**src/rtl/digit_entry_ctrl_pkg.sv**
```systemverilog
// Shared definitions for the digit entry controller.
//   DIG0..DIG3  : one-hot cursor codes (MSB is the leftmost digit d0)
//   MAX_DIGIT   : largest legal decimal digit value
//   act_e       : the single action applied per cycle, in priority order
//   helpers     : cursor decode, one-hot check and button priority pick
package digit_entry_ctrl_pkg;

    localparam int DIGIT_W    = 4;
    localparam int NUM_DIGITS = 4;

    localparam logic [3:0] DIG0 = 4'b1000;
    localparam logic [3:0] DIG1 = 4'b0100;
    localparam logic [3:0] DIG2 = 4'b0010;
    localparam logic [3:0] DIG3 = 4'b0001;

    localparam logic [DIGIT_W-1:0] MAX_DIGIT = 4'd9;

    typedef enum logic [2:0] {
        ACT_NONE  = 3'd0,
        ACT_UP    = 3'd1,
        ACT_DOWN  = 3'd2,
        ACT_RIGHT = 3'd3,
        ACT_LEFT  = 3'd4
    } act_e;

    function automatic logic [1:0] cursor_to_idx(input logic [3:0] cursor);
        case (cursor)
            DIG1:    return 2'd1;
            DIG2:    return 2'd2;
            DIG3:    return 2'd3;
            default: return 2'd0;
        endcase
    endfunction

    function automatic logic cursor_legal(input logic [3:0] cursor);
        return (cursor == DIG0) || (cursor == DIG1) ||
               (cursor == DIG2) || (cursor == DIG3);
    endfunction

    // Only the highest-priority press survives; the rest are dropped.
    function automatic act_e pick_action(input logic up, input logic down,
                                         input logic right, input logic left);
        if (up)    return ACT_UP;
        if (down)  return ACT_DOWN;
        if (right) return ACT_RIGHT;
        if (left)  return ACT_LEFT;
        return ACT_NONE;
    endfunction

endpackage

```
**src/rtl/digit_entry_ctrl_if.sv**
```systemverilog
// Button inputs and display-driver outputs of the digit entry controller.
//   btn_up/down/left/right : raw asynchronous push-buttons, active-high
//   number                 : value of the digit under the cursor
//   currLED                : one-hot cursor
//   digits                 : {d0,d1,d2,d3}, d0 in the top nibble
//   changed                : one-cycle pulse when a digit value changes
// master: button source / display consumer.  slave: the controller.
interface digit_entry_ctrl_if;
    import digit_entry_ctrl_pkg::*;

    logic                          btn_up;
    logic                          btn_down;
    logic                          btn_left;
    logic                          btn_right;
    logic [DIGIT_W-1:0]            number;
    logic [3:0]                    currLED;
    logic [NUM_DIGITS*DIGIT_W-1:0] digits;
    logic                          changed;

    modport master (
        output btn_up, btn_down, btn_left, btn_right,
        input  number, currLED, digits, changed
    );

    modport slave (
        input  btn_up, btn_down, btn_left, btn_right,
        output number, currLED, digits, changed
    );

endinterface

```
**src/rtl/digit_entry_ctrl_button_debounce.sv**
```systemverilog
// Per-button conditioning: two-flop synchroniser, counter debounce and
// rising-edge detection of the accepted level.
//   clk         : system clock
//   rst         : synchronous active-low reset
//   raw         : raw asynchronous button level
//   press_pulse : registered one-cycle pulse on each accepted 0->1 transition
module button_debounce #(
    parameter int DEBOUNCE_CYCLES = 1600000,
    parameter int CNT_BITS        = 21
) (
    input  logic clk,
    input  logic rst,
    input  logic raw,
    output logic press_pulse
);

    logic                sync1_reg;
    logic                sync2_reg;
    logic                level_reg;
    logic                level_prev_reg;
    logic                pulse_reg;
    logic [CNT_BITS-1:0] cnt_reg;

    always_ff @(posedge clk) begin
        if (!rst) begin
            sync1_reg      <= 1'b0;
            sync2_reg      <= 1'b0;
            level_reg      <= 1'b0;
            level_prev_reg <= 1'b0;
            pulse_reg      <= 1'b0;
            cnt_reg        <= '0;
        end else begin
            sync1_reg      <= raw;
            sync2_reg      <= sync1_reg;
            level_prev_reg <= level_reg;
            // Registered so the top-level update sees a clean, glitch-free pulse.
            pulse_reg      <= level_reg & ~level_prev_reg;

            // The level flips on the DEBOUNCE_CYCLES-th consecutive cycle
            // that the synced input disagrees with the accepted level.
            if (sync2_reg == level_reg) begin
                cnt_reg <= '0;
            end else if (cnt_reg == CNT_BITS'(DEBOUNCE_CYCLES - 1)) begin
                level_reg <= ~level_reg;
                cnt_reg   <= '0;
            end else begin
                cnt_reg <= cnt_reg + CNT_BITS'(1);
            end
        end
    end

    assign press_pulse = pulse_reg;

endmodule

```
**src/rtl/digit_entry_ctrl.sv**
```systemverilog
// Turns four push-buttons into an edited 4-digit decimal value for the
// seven-segment display driver.
//   clk : system clock
//   rst : synchronous active-low reset
//   bus : slave side of digit_entry_ctrl_if (buttons in, display values out)
// Up/down edit the digit under the cursor modulo 10; left/right rotate the
// one-hot cursor. All outputs come straight from registers.
module digit_entry_ctrl
    import digit_entry_ctrl_pkg::*;
#(
    parameter int DEBOUNCE_CYCLES = 1600000,
    parameter int CNT_BITS        = 21
) (
    input  logic                 clk,
    input  logic                 rst,
    digit_entry_ctrl_if.slave    bus
);

    // Button order: 0=up, 1=down, 2=right, 3=left
    logic [3:0] raw_btn;
    logic [3:0] press;

    assign raw_btn = {bus.btn_left, bus.btn_right, bus.btn_down, bus.btn_up};

    generate
        for (genvar gi = 0; gi < 4; gi++) begin : g_btn
            button_debounce #(
                .DEBOUNCE_CYCLES(DEBOUNCE_CYCLES),
                .CNT_BITS       (CNT_BITS)
            ) u_debounce (
                .clk        (clk),
                .rst        (rst),
                .raw        (raw_btn[gi]),
                .press_pulse(press[gi])
            );
        end
    endgenerate

    logic [DIGIT_W-1:0] digit_reg  [NUM_DIGITS];
    logic [DIGIT_W-1:0] digit_next [NUM_DIGITS];
    logic [3:0]         cursor_reg;
    logic [3:0]         cursor_next;
    logic [DIGIT_W-1:0] number_reg;
    logic [DIGIT_W-1:0] number_next;
    logic               changed_reg;
    logic               changed_next;

    act_e               act;
    logic [1:0]         sel;
    logic [DIGIT_W-1:0] cur_val;
    logic [DIGIT_W-1:0] new_val;

    always_comb begin
        digit_next   = digit_reg;
        cursor_next  = cursor_reg;
        number_next  = number_reg;
        changed_next = 1'b0;
        act          = pick_action(press[0], press[1], press[2], press[3]);
        sel          = cursor_to_idx(cursor_reg);
        cur_val      = digit_reg[sel];
        new_val      = cur_val;

        if (!cursor_legal(cursor_reg)) begin
            // Corrupted cursor: snap back to the leftmost digit, drop any action.
            cursor_next = DIG0;
            number_next = digit_reg[0];
        end else begin
            case (act)
                ACT_UP: begin
                    new_val         = (cur_val >= MAX_DIGIT) ? '0 : cur_val + 4'd1;
                    digit_next[sel] = new_val;
                    number_next     = new_val;
                    changed_next    = 1'b1;
                end
                ACT_DOWN: begin
                    new_val         = (cur_val == '0) ? MAX_DIGIT : cur_val - 4'd1;
                    digit_next[sel] = new_val;
                    number_next     = new_val;
                    changed_next    = 1'b1;
                end
                ACT_RIGHT: begin
                    cursor_next = {cursor_reg[0], cursor_reg[3:1]};
                    number_next = digit_reg[cursor_to_idx(cursor_next)];
                end
                ACT_LEFT: begin
                    cursor_next = {cursor_reg[2:0], cursor_reg[3]};
                    number_next = digit_reg[cursor_to_idx(cursor_next)];
                end
                default: begin
                end
            endcase
        end
    end

    always_ff @(posedge clk) begin
        if (!rst) begin
            for (int i = 0; i < NUM_DIGITS; i++) begin
                digit_reg[i] <= '0;
            end
            cursor_reg  <= DIG0;
            number_reg  <= '0;
            changed_reg <= 1'b0;
        end else begin
            digit_reg   <= digit_next;
            cursor_reg  <= cursor_next;
            number_reg  <= number_next;
            changed_reg <= changed_next;
        end
    end

    assign bus.number  = number_reg;
    assign bus.currLED = cursor_reg;
    assign bus.digits  = {digit_reg[0], digit_reg[1], digit_reg[2], digit_reg[3]};
    assign bus.changed = changed_reg;

endmodule

```
**src/flat_wrapper.sv**
```systemverilog
// flat-port wrapper written by rule: the top's interface ports become plain ports
module digit_entry_ctrl_flat import digit_entry_ctrl_pkg::*;
#(
    parameter int DEBOUNCE_CYCLES = 1600000,
    parameter int CNT_BITS        = 21
)
  (clk, rst, bus_btn_up, bus_btn_down, bus_btn_left, bus_btn_right, bus_number, bus_currLED, bus_digits, bus_changed);
  digit_entry_ctrl_if bus_i ();
  input  logic clk;
  input  logic rst;
  input wire logic [$bits(bus_i.btn_up)-1:0] bus_btn_up;
  input wire logic [$bits(bus_i.btn_down)-1:0] bus_btn_down;
  input wire logic [$bits(bus_i.btn_left)-1:0] bus_btn_left;
  input wire logic [$bits(bus_i.btn_right)-1:0] bus_btn_right;
  output wire logic [$bits(bus_i.number)-1:0] bus_number;
  output wire logic [$bits(bus_i.currLED)-1:0] bus_currLED;
  output wire logic [$bits(bus_i.digits)-1:0] bus_digits;
  output wire logic [$bits(bus_i.changed)-1:0] bus_changed;
  assign bus_i.btn_up = bus_btn_up;
  assign bus_i.btn_down = bus_btn_down;
  assign bus_i.btn_left = bus_btn_left;
  assign bus_i.btn_right = bus_btn_right;
  assign bus_number = bus_i.number;
  assign bus_currLED = bus_i.currLED;
  assign bus_digits = bus_i.digits;
  assign bus_changed = bus_i.changed;
  digit_entry_ctrl #(.DEBOUNCE_CYCLES(DEBOUNCE_CYCLES), .CNT_BITS(CNT_BITS)) u_core (.clk(clk), .rst(rst), .bus(bus_i));
endmodule
```
**config.mk**
```make
export PLATFORM = asap7
export DESIGN_NAME = digit_entry_ctrl_flat
export DESIGN_NICKNAME = d
export VERILOG_FILES = /design/src/rtl/digit_entry_ctrl_pkg.sv /design/src/rtl/digit_entry_ctrl_if.sv /design/src/rtl/digit_entry_ctrl_button_debounce.sv /design/src/rtl/digit_entry_ctrl.sv /design/src/flat_wrapper.sv
export SDC_FILE = /design/constraint.sdc
export NUM_CORES = 1
export LEC_CHECK = 0
export BUFFER_PORTS_ARGS = -buffer_cell BUFx2_ASAP7_75t_R
export CORE_ASPECT_RATIO = 2
export CORE_MARGIN = 1
export CORE_UTILIZATION = 56
export CORNER = TC
export CTS_CLUSTER_SIZE = 30
export DETAILED_ROUTE_END_ITERATION = 10
export GPL_TIMING_DRIVEN = 0
export PLACE_DENSITY = 0.85
export SYNTH_ARGS = -nofsm -noshare
export SYNTH_HDL_FRONTEND = slang
export SYNTH_SLANG_ARGS = --single-unit
```
**constraint.sdc**
```tcl
# times in ps, capacitances in fF
create_clock -name clk -period 360 [get_ports clk]
set_input_delay 90 -clock clk [delete_from_list [all_inputs] [get_ports clk]]
set_output_delay 90 -clock clk [all_outputs]
set_load 1 [all_outputs]
```
==> results_dict.tcl, run 1 <==
set metrics [dict create \
    vias 6778 \
    post_dp_cell_area_um2 98.5 \
    wirelength_um 1780 \
    area_delta_synth_final_pct 19.5 \
    netlist_instances 695 \
    fin_setup_tns_ps 0 \
    die-area_um2 224 \
    drt-initial-drc-count 179 \
    slew_violations 0 \
    cts_tree "done" \
    post_synth_num_cell_types 36 \
    ant_nets 0 \
    reg2reg_from "u_core.g_btn[2].u_debounce.cnt_reg[3]$_SDFF_PP0_" \
    dr_wl_m3_um 953 \
    fmax_ghz 2.80 \
    path_clk_slew_ps 16 \
    crit_arrival_ps 425 \
    worst_pin_slew_ps 85.0 \
    skew_ps 6.00 \
    largest_reg_flops 84 \
    dpl_worst_slack_ps -68.2 \
    grtUsageTotal_pct 9.51 \
    routedWlPerCell_um 1.88 \
    gp_congestion 0.604 \
    crit_end "u_core.g_btn[2].u_debounce.cnt_reg[20]$_SDFF_PP0_" \
    route.m4.wl_um 147 \
    grt_pass1_vias 6115 \
    final_layout_size_suffix_gt1_share_pct 37.0 \
    clock-sinks 129 \
    endpoint_kind "register" \
    synth.cells.most_frequent "DFFHQNx1 (129), AND3x1 (104), NAND2x1 (75)" \
    syn_area_um2 92.5 \
    ys_top_cells_by_area "DFFHQNx1 (41%), AND3x1 (9.8%), NAND2x1 (7.1%), AND2x2 (4.8%), XOR2x2 (4.0%)" \
    busiest_layer "M2" \
    synth.most_common_cell "DFFHQNx1" \
    avgViaCountPerCell 7.18 \
    grt_remaining_overflow 0 \
    num-fill-cells 757 \
    synth_warnings 1 \
    cts_buffer_depth 2 \
    cts_buffers 17 \
    synth-main-ff-cell "DFFHQNx1" \
    regArea_um2 37.6 \
    htree_levels 4 \
    start_util_pct 56.7 \
    hold_viol 0 \
    clk_latency_ps 84 \
    relSlewSlack_pct 73.4 \
    placement_rows 67 \
    critical_path_class "reg2reg" \
    utilization_pct 67.8 \
    synth_seq_cells 129 \
    instances_no_fill 944 \
    stdcell_area_um2 111 \
    dp_hpwl_um 1180 \
    seq_area_frac_synth_pct 40.7 \
    rsz0062_at_grt "true" \
    syn-num-nets 701 \
    reg2regPathDepth 7 \
    r2r-end "u_core.g_btn[2].u_debounce.cnt_reg[20]$_SDFF_PP0_" \
    die_h_um 20.2 \
    fin_ws_ps 2.97 \
    min_period_ps 357 \
    grt_use_m2_pct 21.0 \
    grt_start_max_net_pins 17 \
    hold_class "in2reg" \
    leakage_nw 116 \
    drc_errors 0 \
    max_cap_viol_count 0 \
    status "finished clean" \
    finalCritPeriodShare_pct 99.2 \
    portBuffers 29 \
    dr.pass1.iters 4 \
    synth_top_cell_area_share_pct 40.7 \
    synth_area_per_cell_um2 0.133 \
    p_per_area_nw_per_um2 8800 \
    pin_count 31 \
    multi_input_area_um2 51.1 \
    regToRegSetupSlack_ps 3 \
    timing.hold.ws_ps 25.7 \
    critPathRequiredTime_ps 428 \
    die_w_um 11.1 \
    ir_drop_v 0.00396 \
    finalPower_uw 973 \
    crit_path_start_kind "register" \
    wl_m2_um 649 \
    cts_root_buf "BUFx4" \
    place_inst 858 \
    finalSetupViolCount 0 \
    grt_use_m3_pct 20.6 \
    crit_fanout 3 \
    grt_util_m4_pct 2.24 \
    crit_path_start "u_core.g_btn[2].u_debounce.cnt_reg[3]$_SDFF_PP0_" \
    yosys.area.top_type "DFFHQNx1" \
    final_nets 803 \
    ys_async_sr_fraction_pct 0 \
    core_area_um2 163 \
    diodes 0 \
    grt_pass1_wl_um 2820 \
]
logic make-up after synthesis:
kind of cell | Yosys count | share of synthesized area (%)
DFF | 129 | 40.7
AOI/OAI and AO/OA | 119 | 16.4
and+or+nand+nor | 339 | 33.3
buffers and inverters | 78 | 4.40
xor gates and xnor gates | 30 | 5.20
layout by cell type (no fill, tap or decap), types with 6 or more instances in the layout:
cell type and n:
OR2x2 21, OR4x1 17, AND2x2 49, OR3x1 33
OA21x2 17, OA211x2 19, NOR2x1 9, INVx1 52
BUFx10 17, AOI22x1 9, OAI21x1 22, BUFx3 60
DFFHQNx1 129, AND3x1 104, XNOR2x2 7, OR5x1 11
XOR2x2 23, AO21x1 17, AO32x1 9, BUFx2 45
NAND2x1 75, AO221x1 6
layout make-up:
class / count / area share (%)
timing repair buffer: 84 / 6.26
inverter: 56 / 2.27
tap: 134 / 3.53
multi-input combinational: 488 / 46.3
clock buffer: 24 / 4.98
buffer: 21 / 1.52
sequential: 129 / 34.0
clock inverter: 8 / 1.15
report_power, final:
part	switching (mW)	total, mW	internal [mW]
Combinational	0.00734	0.0129	0.00550
Clock	0.194	0.532	0.338
Sequential	0.000792	0.428	0.427
Total	0.202	0.973	0.770
critical path, stage by stage, from the launching register on:
cell and delay, ps:
DFFHQNx1 58, OR5x1 51, OR5x1 53, OR4x1 42, OR4x1 45, OR3x1 37
XOR2x2 35, AND2x2 19
worst min path at each step:
stage | start | end | slack (ps) | cells past startpoint
2_1_floorplan | u_core.g_btn[0].u_debounce.level_prev_reg$_SDFF_PN0_ | u_core.g_btn[0].u_debounce.press_pulse$_SDFF_PN0_ | 48 | 1
3_3_place_gp | u_core.g_btn[3].u_debounce.level_prev_reg$_SDFF_PN0_ | u_core.g_btn[3].u_debounce.press_pulse$_SDFF_PN0_ | 49 | 1
3_5_place_dp | u_core.g_btn[1].u_debounce.level_prev_reg$_SDFF_PN0_ | u_core.g_btn[1].u_debounce.press_pulse$_SDFF_PN0_ | 49 | 1
4_1_cts | bus_btn_right | u_core.g_btn[2].u_debounce.sync1_reg$_SDFF_PN0_ | 24 | 2
5_1_grt | bus_btn_down | u_core.g_btn[1].u_debounce.sync1_reg$_SDFF_PN0_ | 22 | 2
6_report | bus_btn_down | u_core.g_btn[1].u_debounce.sync1_reg$_SDFF_PN0_ | 26 | 2
metal layers:
| layer | up-vias | part of all wire (%) |
|---|---|---|
| M7 | - | 0 |
| M6 | 0 | 0 |
| M5 | 0 | 1.5 |
| M4 | 24 | 8.3 |
| M3 | 398 | 54 |
| M2 | 3693 | 36 |
| M1 | 2663 | - |
repair_timing:
action,in CTS,in global routing
pin swaps,29,22
setup buffers,40,15
hold buffers,0,0
setup endpoints to repair,57,34
gates resized for setup,9,10
No activity file was read; power rests on OpenSTA's default activity.
==> run 2: changes to the inputs <==
--- a/config.mk
+++ b/config.mk
@@ -7,5 +7,5 @@
 export LEC_CHECK = 0
 export BUFFER_PORTS_ARGS = -buffer_cell BUFx2_ASAP7_75t_R
-export CORE_ASPECT_RATIO = 2
+export CORE_ASPECT_RATIO = 1.1
 export CORE_MARGIN = 1
 export CORE_UTILIZATION = 56
==> constraint.sdc (replaced) <==
# times in ps, capacitances in fF
create_clock -name clk -period 360 [get_ports clk]
set_input_delay 90 -clock clk [delete_from_list [all_inputs] [get_ports clk]]
set_output_delay 90 -clock clk [all_outputs]
set_load 5 [all_outputs]
==> results_dict.tcl, run 2 (synthesized netlist as in run 1, its figures left out) <==
set metrics [dict create \
    wirelength_um 1760 \
    gp_congestion 0.599 \
    core_area_um2 161 \
    cts_buffers 17 \
    mostFrequentLayoutCells "DFFHQNx1 (129), AND3x1 (104), NAND2x1 (75)" \
    finalPower_uw 957 \
    drc_errors 0 \
    regToRegSetupSlack_ps -5 \
    avgViaCountPerCell 7.54 \
    die_h_um 15.5 \
    placement_rows 49 \
    skew_ps 6.29 \
    fmax_ghz 2.74 \
    finalSetupViolCount 1 \
    die_w_um 14.3 \
    pin_count 31 \
    clock-sinks 129 \
    endpoint_kind "register" \
    crit_end "u_core.g_btn[1].u_debounce.cnt_reg[19]$_SDFF_PP0_" \
    worst_pin_slew_ps 80.3 \
    dp_hpwl_um 1230 \
    reg2regPathDepth 8 \
    portBuffers 29 \
    ir_drop_v 0.00399 \
    crit_fanout 4 \
    rsz0062_at_grt "true" \
    htree_levels 4 \
    die-area_um2 221 \
    reg2reg_from "u_core.g_btn[1].u_debounce.cnt_reg[1]$_SDFF_PP0_" \
    grt_pass1_wl_um 2880 \
    start_util_pct 57.3 \
    final_nets 795 \
    hold_class "in2reg" \
    grt_start_max_net_pins 17 \
    num-fill-cells 710 \
    crit_path_start_kind "register" \
    cts_root_buf "BUFx4" \
    place_inst 822 \
    instances_no_fill 900 \
    vias 6790 \
    min_period_ps 365 \
    max_cap_viol_count 0 \
    fin_ws_ps -5.00 \
    leakage_nw 115 \
    path_clk_slew_ps 15 \
    crit_arrival_ps 434 \
    drt-initial-drc-count 190 \
    final_common_cell "DFFHQNx1" \
    clk_latency_ps 84 \
    relSlewSlack_pct 74.9 \
    routedWlPerCell_um 1.95 \
    p_per_area_nw_per_um2 8840 \
    grtUsageTotal_pct 9.63 \
    critical_path_class "reg2reg" \
    grt_remaining_overflow 0 \
    grt_pass1_vias 6244 \
    area_delta_synth_final_pct 17.1 \
    status "finished with violations" \
    finalCritPeriodShare_pct 101 \
    slew_violations 0 \
    dr.pass1.iters 4 \
    crit_path_start "u_core.g_btn[1].u_debounce.cnt_reg[1]$_SDFF_PP0_" \
    diodes 0 \
    critPathRequiredTime_ps 429 \
    r2r-end "u_core.g_btn[1].u_debounce.cnt_reg[19]$_SDFF_PP0_" \
    hold_viol 0 \
    ant_nets 0 \
    cts_tree "done" \
    violations "setup timing" \
    final_layout_size_suffix_gt1_share_pct 36.4 \
    largest_reg_flops 84 \
    cts_buffer_depth 2 \
]
run 2: final cells by class:
class	count	area [um^2]	area share, %
clock buffer	25	5.57	5.14
tap	98	2.86	2.64
clock inverter	7	0.612	0.565
sequential	129	37.6	34.7
timing repair buffer	77	6.43	5.94
multi-input combinational	488	51.1	47.2
buffer	20	1.57	1.45
inverter	56	2.51	2.32
run 2: repair_timing:
| item | in CTS | in global routing |
|---|---|---|
| setup buffers | 36 | 12 |
| pin swaps | 25 | 20 |
| gates resized for setup | 11 | 7 |
| hold buffers | 0 | 0 |
| setup endpoints to repair | 48 | 43 |
run 2: per-layer routing:
layer / wire length [um] / GRT usage [%] / part of all wire (%)
M5: 29 / 2.06 / 1.7
M6: 0 / 0 / 0
M2: 625 / 20.9 / 36
M4: 153 / 2.41 / 8.7
M7: 0 / 0 / 0
M3: 947 / 21.1 / 54
run 2: worst min path at each step:
stage / slack [ps] / endpoint / cells past startpoint / from
4_1_cts: 25 / u_core.g_btn[1].u_debounce.sync1_reg$_SDFF_PN0_ / 2 / bus_btn_down
2_1_floorplan: 48 / u_core.g_btn[0].u_debounce.press_pulse$_SDFF_PN0_ / 1 / u_core.g_btn[0].u_debounce.level_prev_reg$_SDFF_PN0_
3_3_place_gp: 49 / u_core.g_btn[0].u_debounce.press_pulse$_SDFF_PN0_ / 1 / u_core.g_btn[0].u_debounce.level_prev_reg$_SDFF_PN0_
3_5_place_dp: 50 / u_core.g_btn[2].u_debounce.press_pulse$_SDFF_PN0_ / 1 / u_core.g_btn[2].u_debounce.level_prev_reg$_SDFF_PN0_
5_1_grt: 22 / u_core.g_btn[1].u_debounce.sync1_reg$_SDFF_PN0_ / 2 / bus_btn_down
6_report: 25 / u_core.g_btn[1].u_debounce.sync1_reg$_SDFF_PN0_ / 2 / bus_btn_down
run 2: per-stage QoR:
| stage | TNS [ps] | util [%] | hold WS, ps | cell area, um^2 | worst slack, ps |
|---|---|---|---|---|---|
| final | -5.00 | 67.1 | 25.1 | 108 | -5.00 |
| after global routing | -46.0 | 67.1 | 22.4 | 108 | -13.4 |
| after CTS | -58.3 | 66.4 | 24.9 | 107 | -19.1 |
| after detailed placement | -897 | 60.4 | 50.3 | 97.5 | -67.8 |
| after global placement | -755 | 60.4 | 49.3 | 97.5 | -65.0 |
| after floorplan | -326 | - | 48.4 | 92.5 | -52.2 |
run 2: power by group:
part | leakage (nW) | total [mW] | switching [mW] | internal [mW]
Clock | 9.19 | 0.516 | 0.181 | 0.335
Sequential | 28.3 | 0.428 | 0.000788 | 0.428
Combinational | 77.2 | 0.0127 | 0.00714 | 0.00545
run 2: worst max-delay path, cell delays in order, from the launching register on:
cell and delay (ps):
DFFHQNx1 55, OR5x1 60, OR5x1 48, OR5x1 54, OR3x1 34, BUFx3 23
OR3x1 34, NAND2x1 16, AND3x1 26
==> run 3: changes to the inputs <==
Settings changed: CELL_PAD_IN_SITES_DETAIL_PLACEMENT set to 0, CELL_PAD_IN_SITES_GLOBAL_PLACEMENT set to 1, CORE_ASPECT_RATIO 1.1 to 1.75, CORE_UTILIZATION 56 to 45, PLACE_DENSITY 0.85 to 0.84.
==> results_dict.tcl, run 3 (synthesized netlist as in run 1, its figures left out) <==
set metrics [dict create \
    relSlewSlack_pct 74.5 \
    violations "setup timing" \
    grt_start_max_net_pins 17 \
    cts_tree "done" \
    final_layout_size_suffix_gt1_share_pct 36.9 \
    stdcell_area_um2 111 \
    start_util_pct 46.0 \
    rsz0062_at_grt "true" \
    core_area_um2 201 \
    post_dp_cell_area_um2 98.7 \
    avgViaCountPerCell 6.91 \
    portBuffers 29 \
    grtUsageTotal_pct 8.67 \
    route.m4.wl_um 98 \
    slew_violations 0 \
    cts_root_buf "BUFx4" \
    area_delta_synth_final_pct 19.6 \
    crit_arrival_ps 435 \
    worst_pin_slew_ps 81.5 \
    hold_class "in2reg" \
    slowest_delay_ps 57 \
    placement_rows 69 \
    largest_reg_flops 84 \
    mostFrequentLayoutCells "DFFHQNx1 (129), AND3x1 (104), NAND2x1 (75)" \
    crit_fanout 4 \
    num-fill-cells 1028 \
    die_w_um 12.8 \
    worstPathCellList "OR5x1 -> OR5x1 -> OR5x1 -> OR3x1 -> BUFx3 -> OR3x1 -> NAND2x1 -> AND3x1" \
    skew_ps 6.09 \
    dpl_worst_slack_ps -72.7 \
    crit_top_cell "OR5x1" \
    final_common_cell "DFFHQNx1" \
    critPathRequiredTime_ps 430 \
    dp_hpwl_um 1390 \
    wl_m2_um 606 \
    hold_viol 0 \
    max_cap_viol_count 0 \
    p_per_area_nw_per_um2 8800 \
    cts_buffer_depth 2 \
    crit_path_start_kind "register" \
    grt_remaining_overflow 0 \
    grt_pass1_wl_um 3000 \
    die-area_um2 269 \
    critical_path_class "reg2reg" \
    clock-sinks 129 \
    grt_pass1_vias 6309 \
    ant_nets 0 \
    die_h_um 21.0 \
    cts_buffers 17 \
    pin_count 31 \
    finalCritPeriodShare_pct 101 \
    htree_levels 4 \
    path_clk_slew_ps 18 \
    clk_latency_ps 84 \
    drc_errors 0 \
    endpoint_kind "register" \
    regArea_um2 37.6 \
    fmax_ghz 2.74 \
    fin_ws_ps -5.04 \
    multi_input_area_um2 51.2 \
    final_nets 801 \
    drt-initial-drc-count 126 \
    ir_drop_v 0.00579 \
    dr_wl_m3_um 1140 \
    dr.pass1.iters 4 \
    gp_congestion 0.558 \
    vias 6535 \
    min_period_ps 365 \
    wirelength_um 1900 \
    status "finished with violations" \
    cts-hold-fix-buffers 0 \
    diodes 0 \
    slowest_stage "OR5x1" \
    leakage_nw 116 \
    finalSetupViolCount 4 \
    routedWlPerCell_um 2.00 \
]
==> run 3: cell count changes in the layout (fill, tap and decap cells not counted), sizes merged <==
cell,change
BUF,+5
CKINVDC,+2
INV,-1
==> run 3: what timing repair did <==
action | in CTS | in global routing
resized for setup | 15 | 6
endpoints found under the setup margin | 57 | 24
pin swaps | 29 | 15
setup buffers | 42 | 11
==> run 3: per-layer routing <==
metal	share of wire, %	track usage [%]
M7	0	0
M6	0	0
M5	2.7	2.82
M4	5.2	2.05
M3	60	21.3
M2	32	15.1
==> run 3: cell type report <==
type / count / share of cell area, %
flip-flops and latches: 129 / 34.0
plain buffers: 21 / 1.56
repair buffers: 82 / 6.10
clock inverters: 8 / 1.13
well taps: 138 / 3.64
clock buffers: 24 / 5.02
multi-input cells: 488 / 46.3
inverters: 56 / 2.27
==> run 3: critical path: cells and delay by family, from the launching register on <==
kind	cells	cell delay [ps]
AND/OR/NAND/NOR	7	272
flip-flops	1	55
buffers and inverters	1	23
==> run 3: metrics by stage <==
stage | util, % | setup TNS (ps) | total power [mW] | cells | hold WS (ps)
global placement | 49.0 | -984 | 0.454 | 862 | 49.1
finish | 55.0 | -13.3 | 0.974 | 946 | 23.1
floorplan | - | -326 | 0.451 | 695 | 48.4
global route | 55.0 | -54.8 | 0.993 | 946 | 18.0
CTS | 54.5 | -50.9 | 0.979 | 936 | 22.8
detailed placement | 49.0 | -1136 | 0.454 | 862 | 49.5
==> run 3: worst paths after layout <==
kind / startpoint / cells after the start / slack (ps) / endpoint
hold / removal: bus_btn_up / 2 / 23 / u_core.g_btn[0].u_debounce.sync1_reg$_SDFF_PN0_
setup / recovery: u_core.g_btn[1].u_debounce.cnt_reg[3]$_SDFF_PP0_ / 8 / -5 / u_core.g_btn[1].u_debounce.cnt_reg[19]$_SDFF_PP0_
setup reg to reg: u_core.g_btn[1].u_debounce.cnt_reg[3]$_SDFF_PP0_ / 8 / -5 / u_core.g_btn[1].u_debounce.cnt_reg[19]$_SDFF_PP0_
hold reg to reg: u_core.g_btn[1].u_debounce.level_prev_reg$_SDFF_PN0_ / 1 / 45 / u_core.g_btn[1].u_debounce.press_pulse$_SDFF_PN0_
==> run 3: power breakdown <==
group	internal, mW	switching, mW	total [mW]	leakage [nW]
clock	0.340	0.192	0.533	9.53
combinational	0.00567	0.00736	0.0131	78.3
sequential	0.427	0.000763	0.428	28.3
total	0.773	0.201	0.974	116
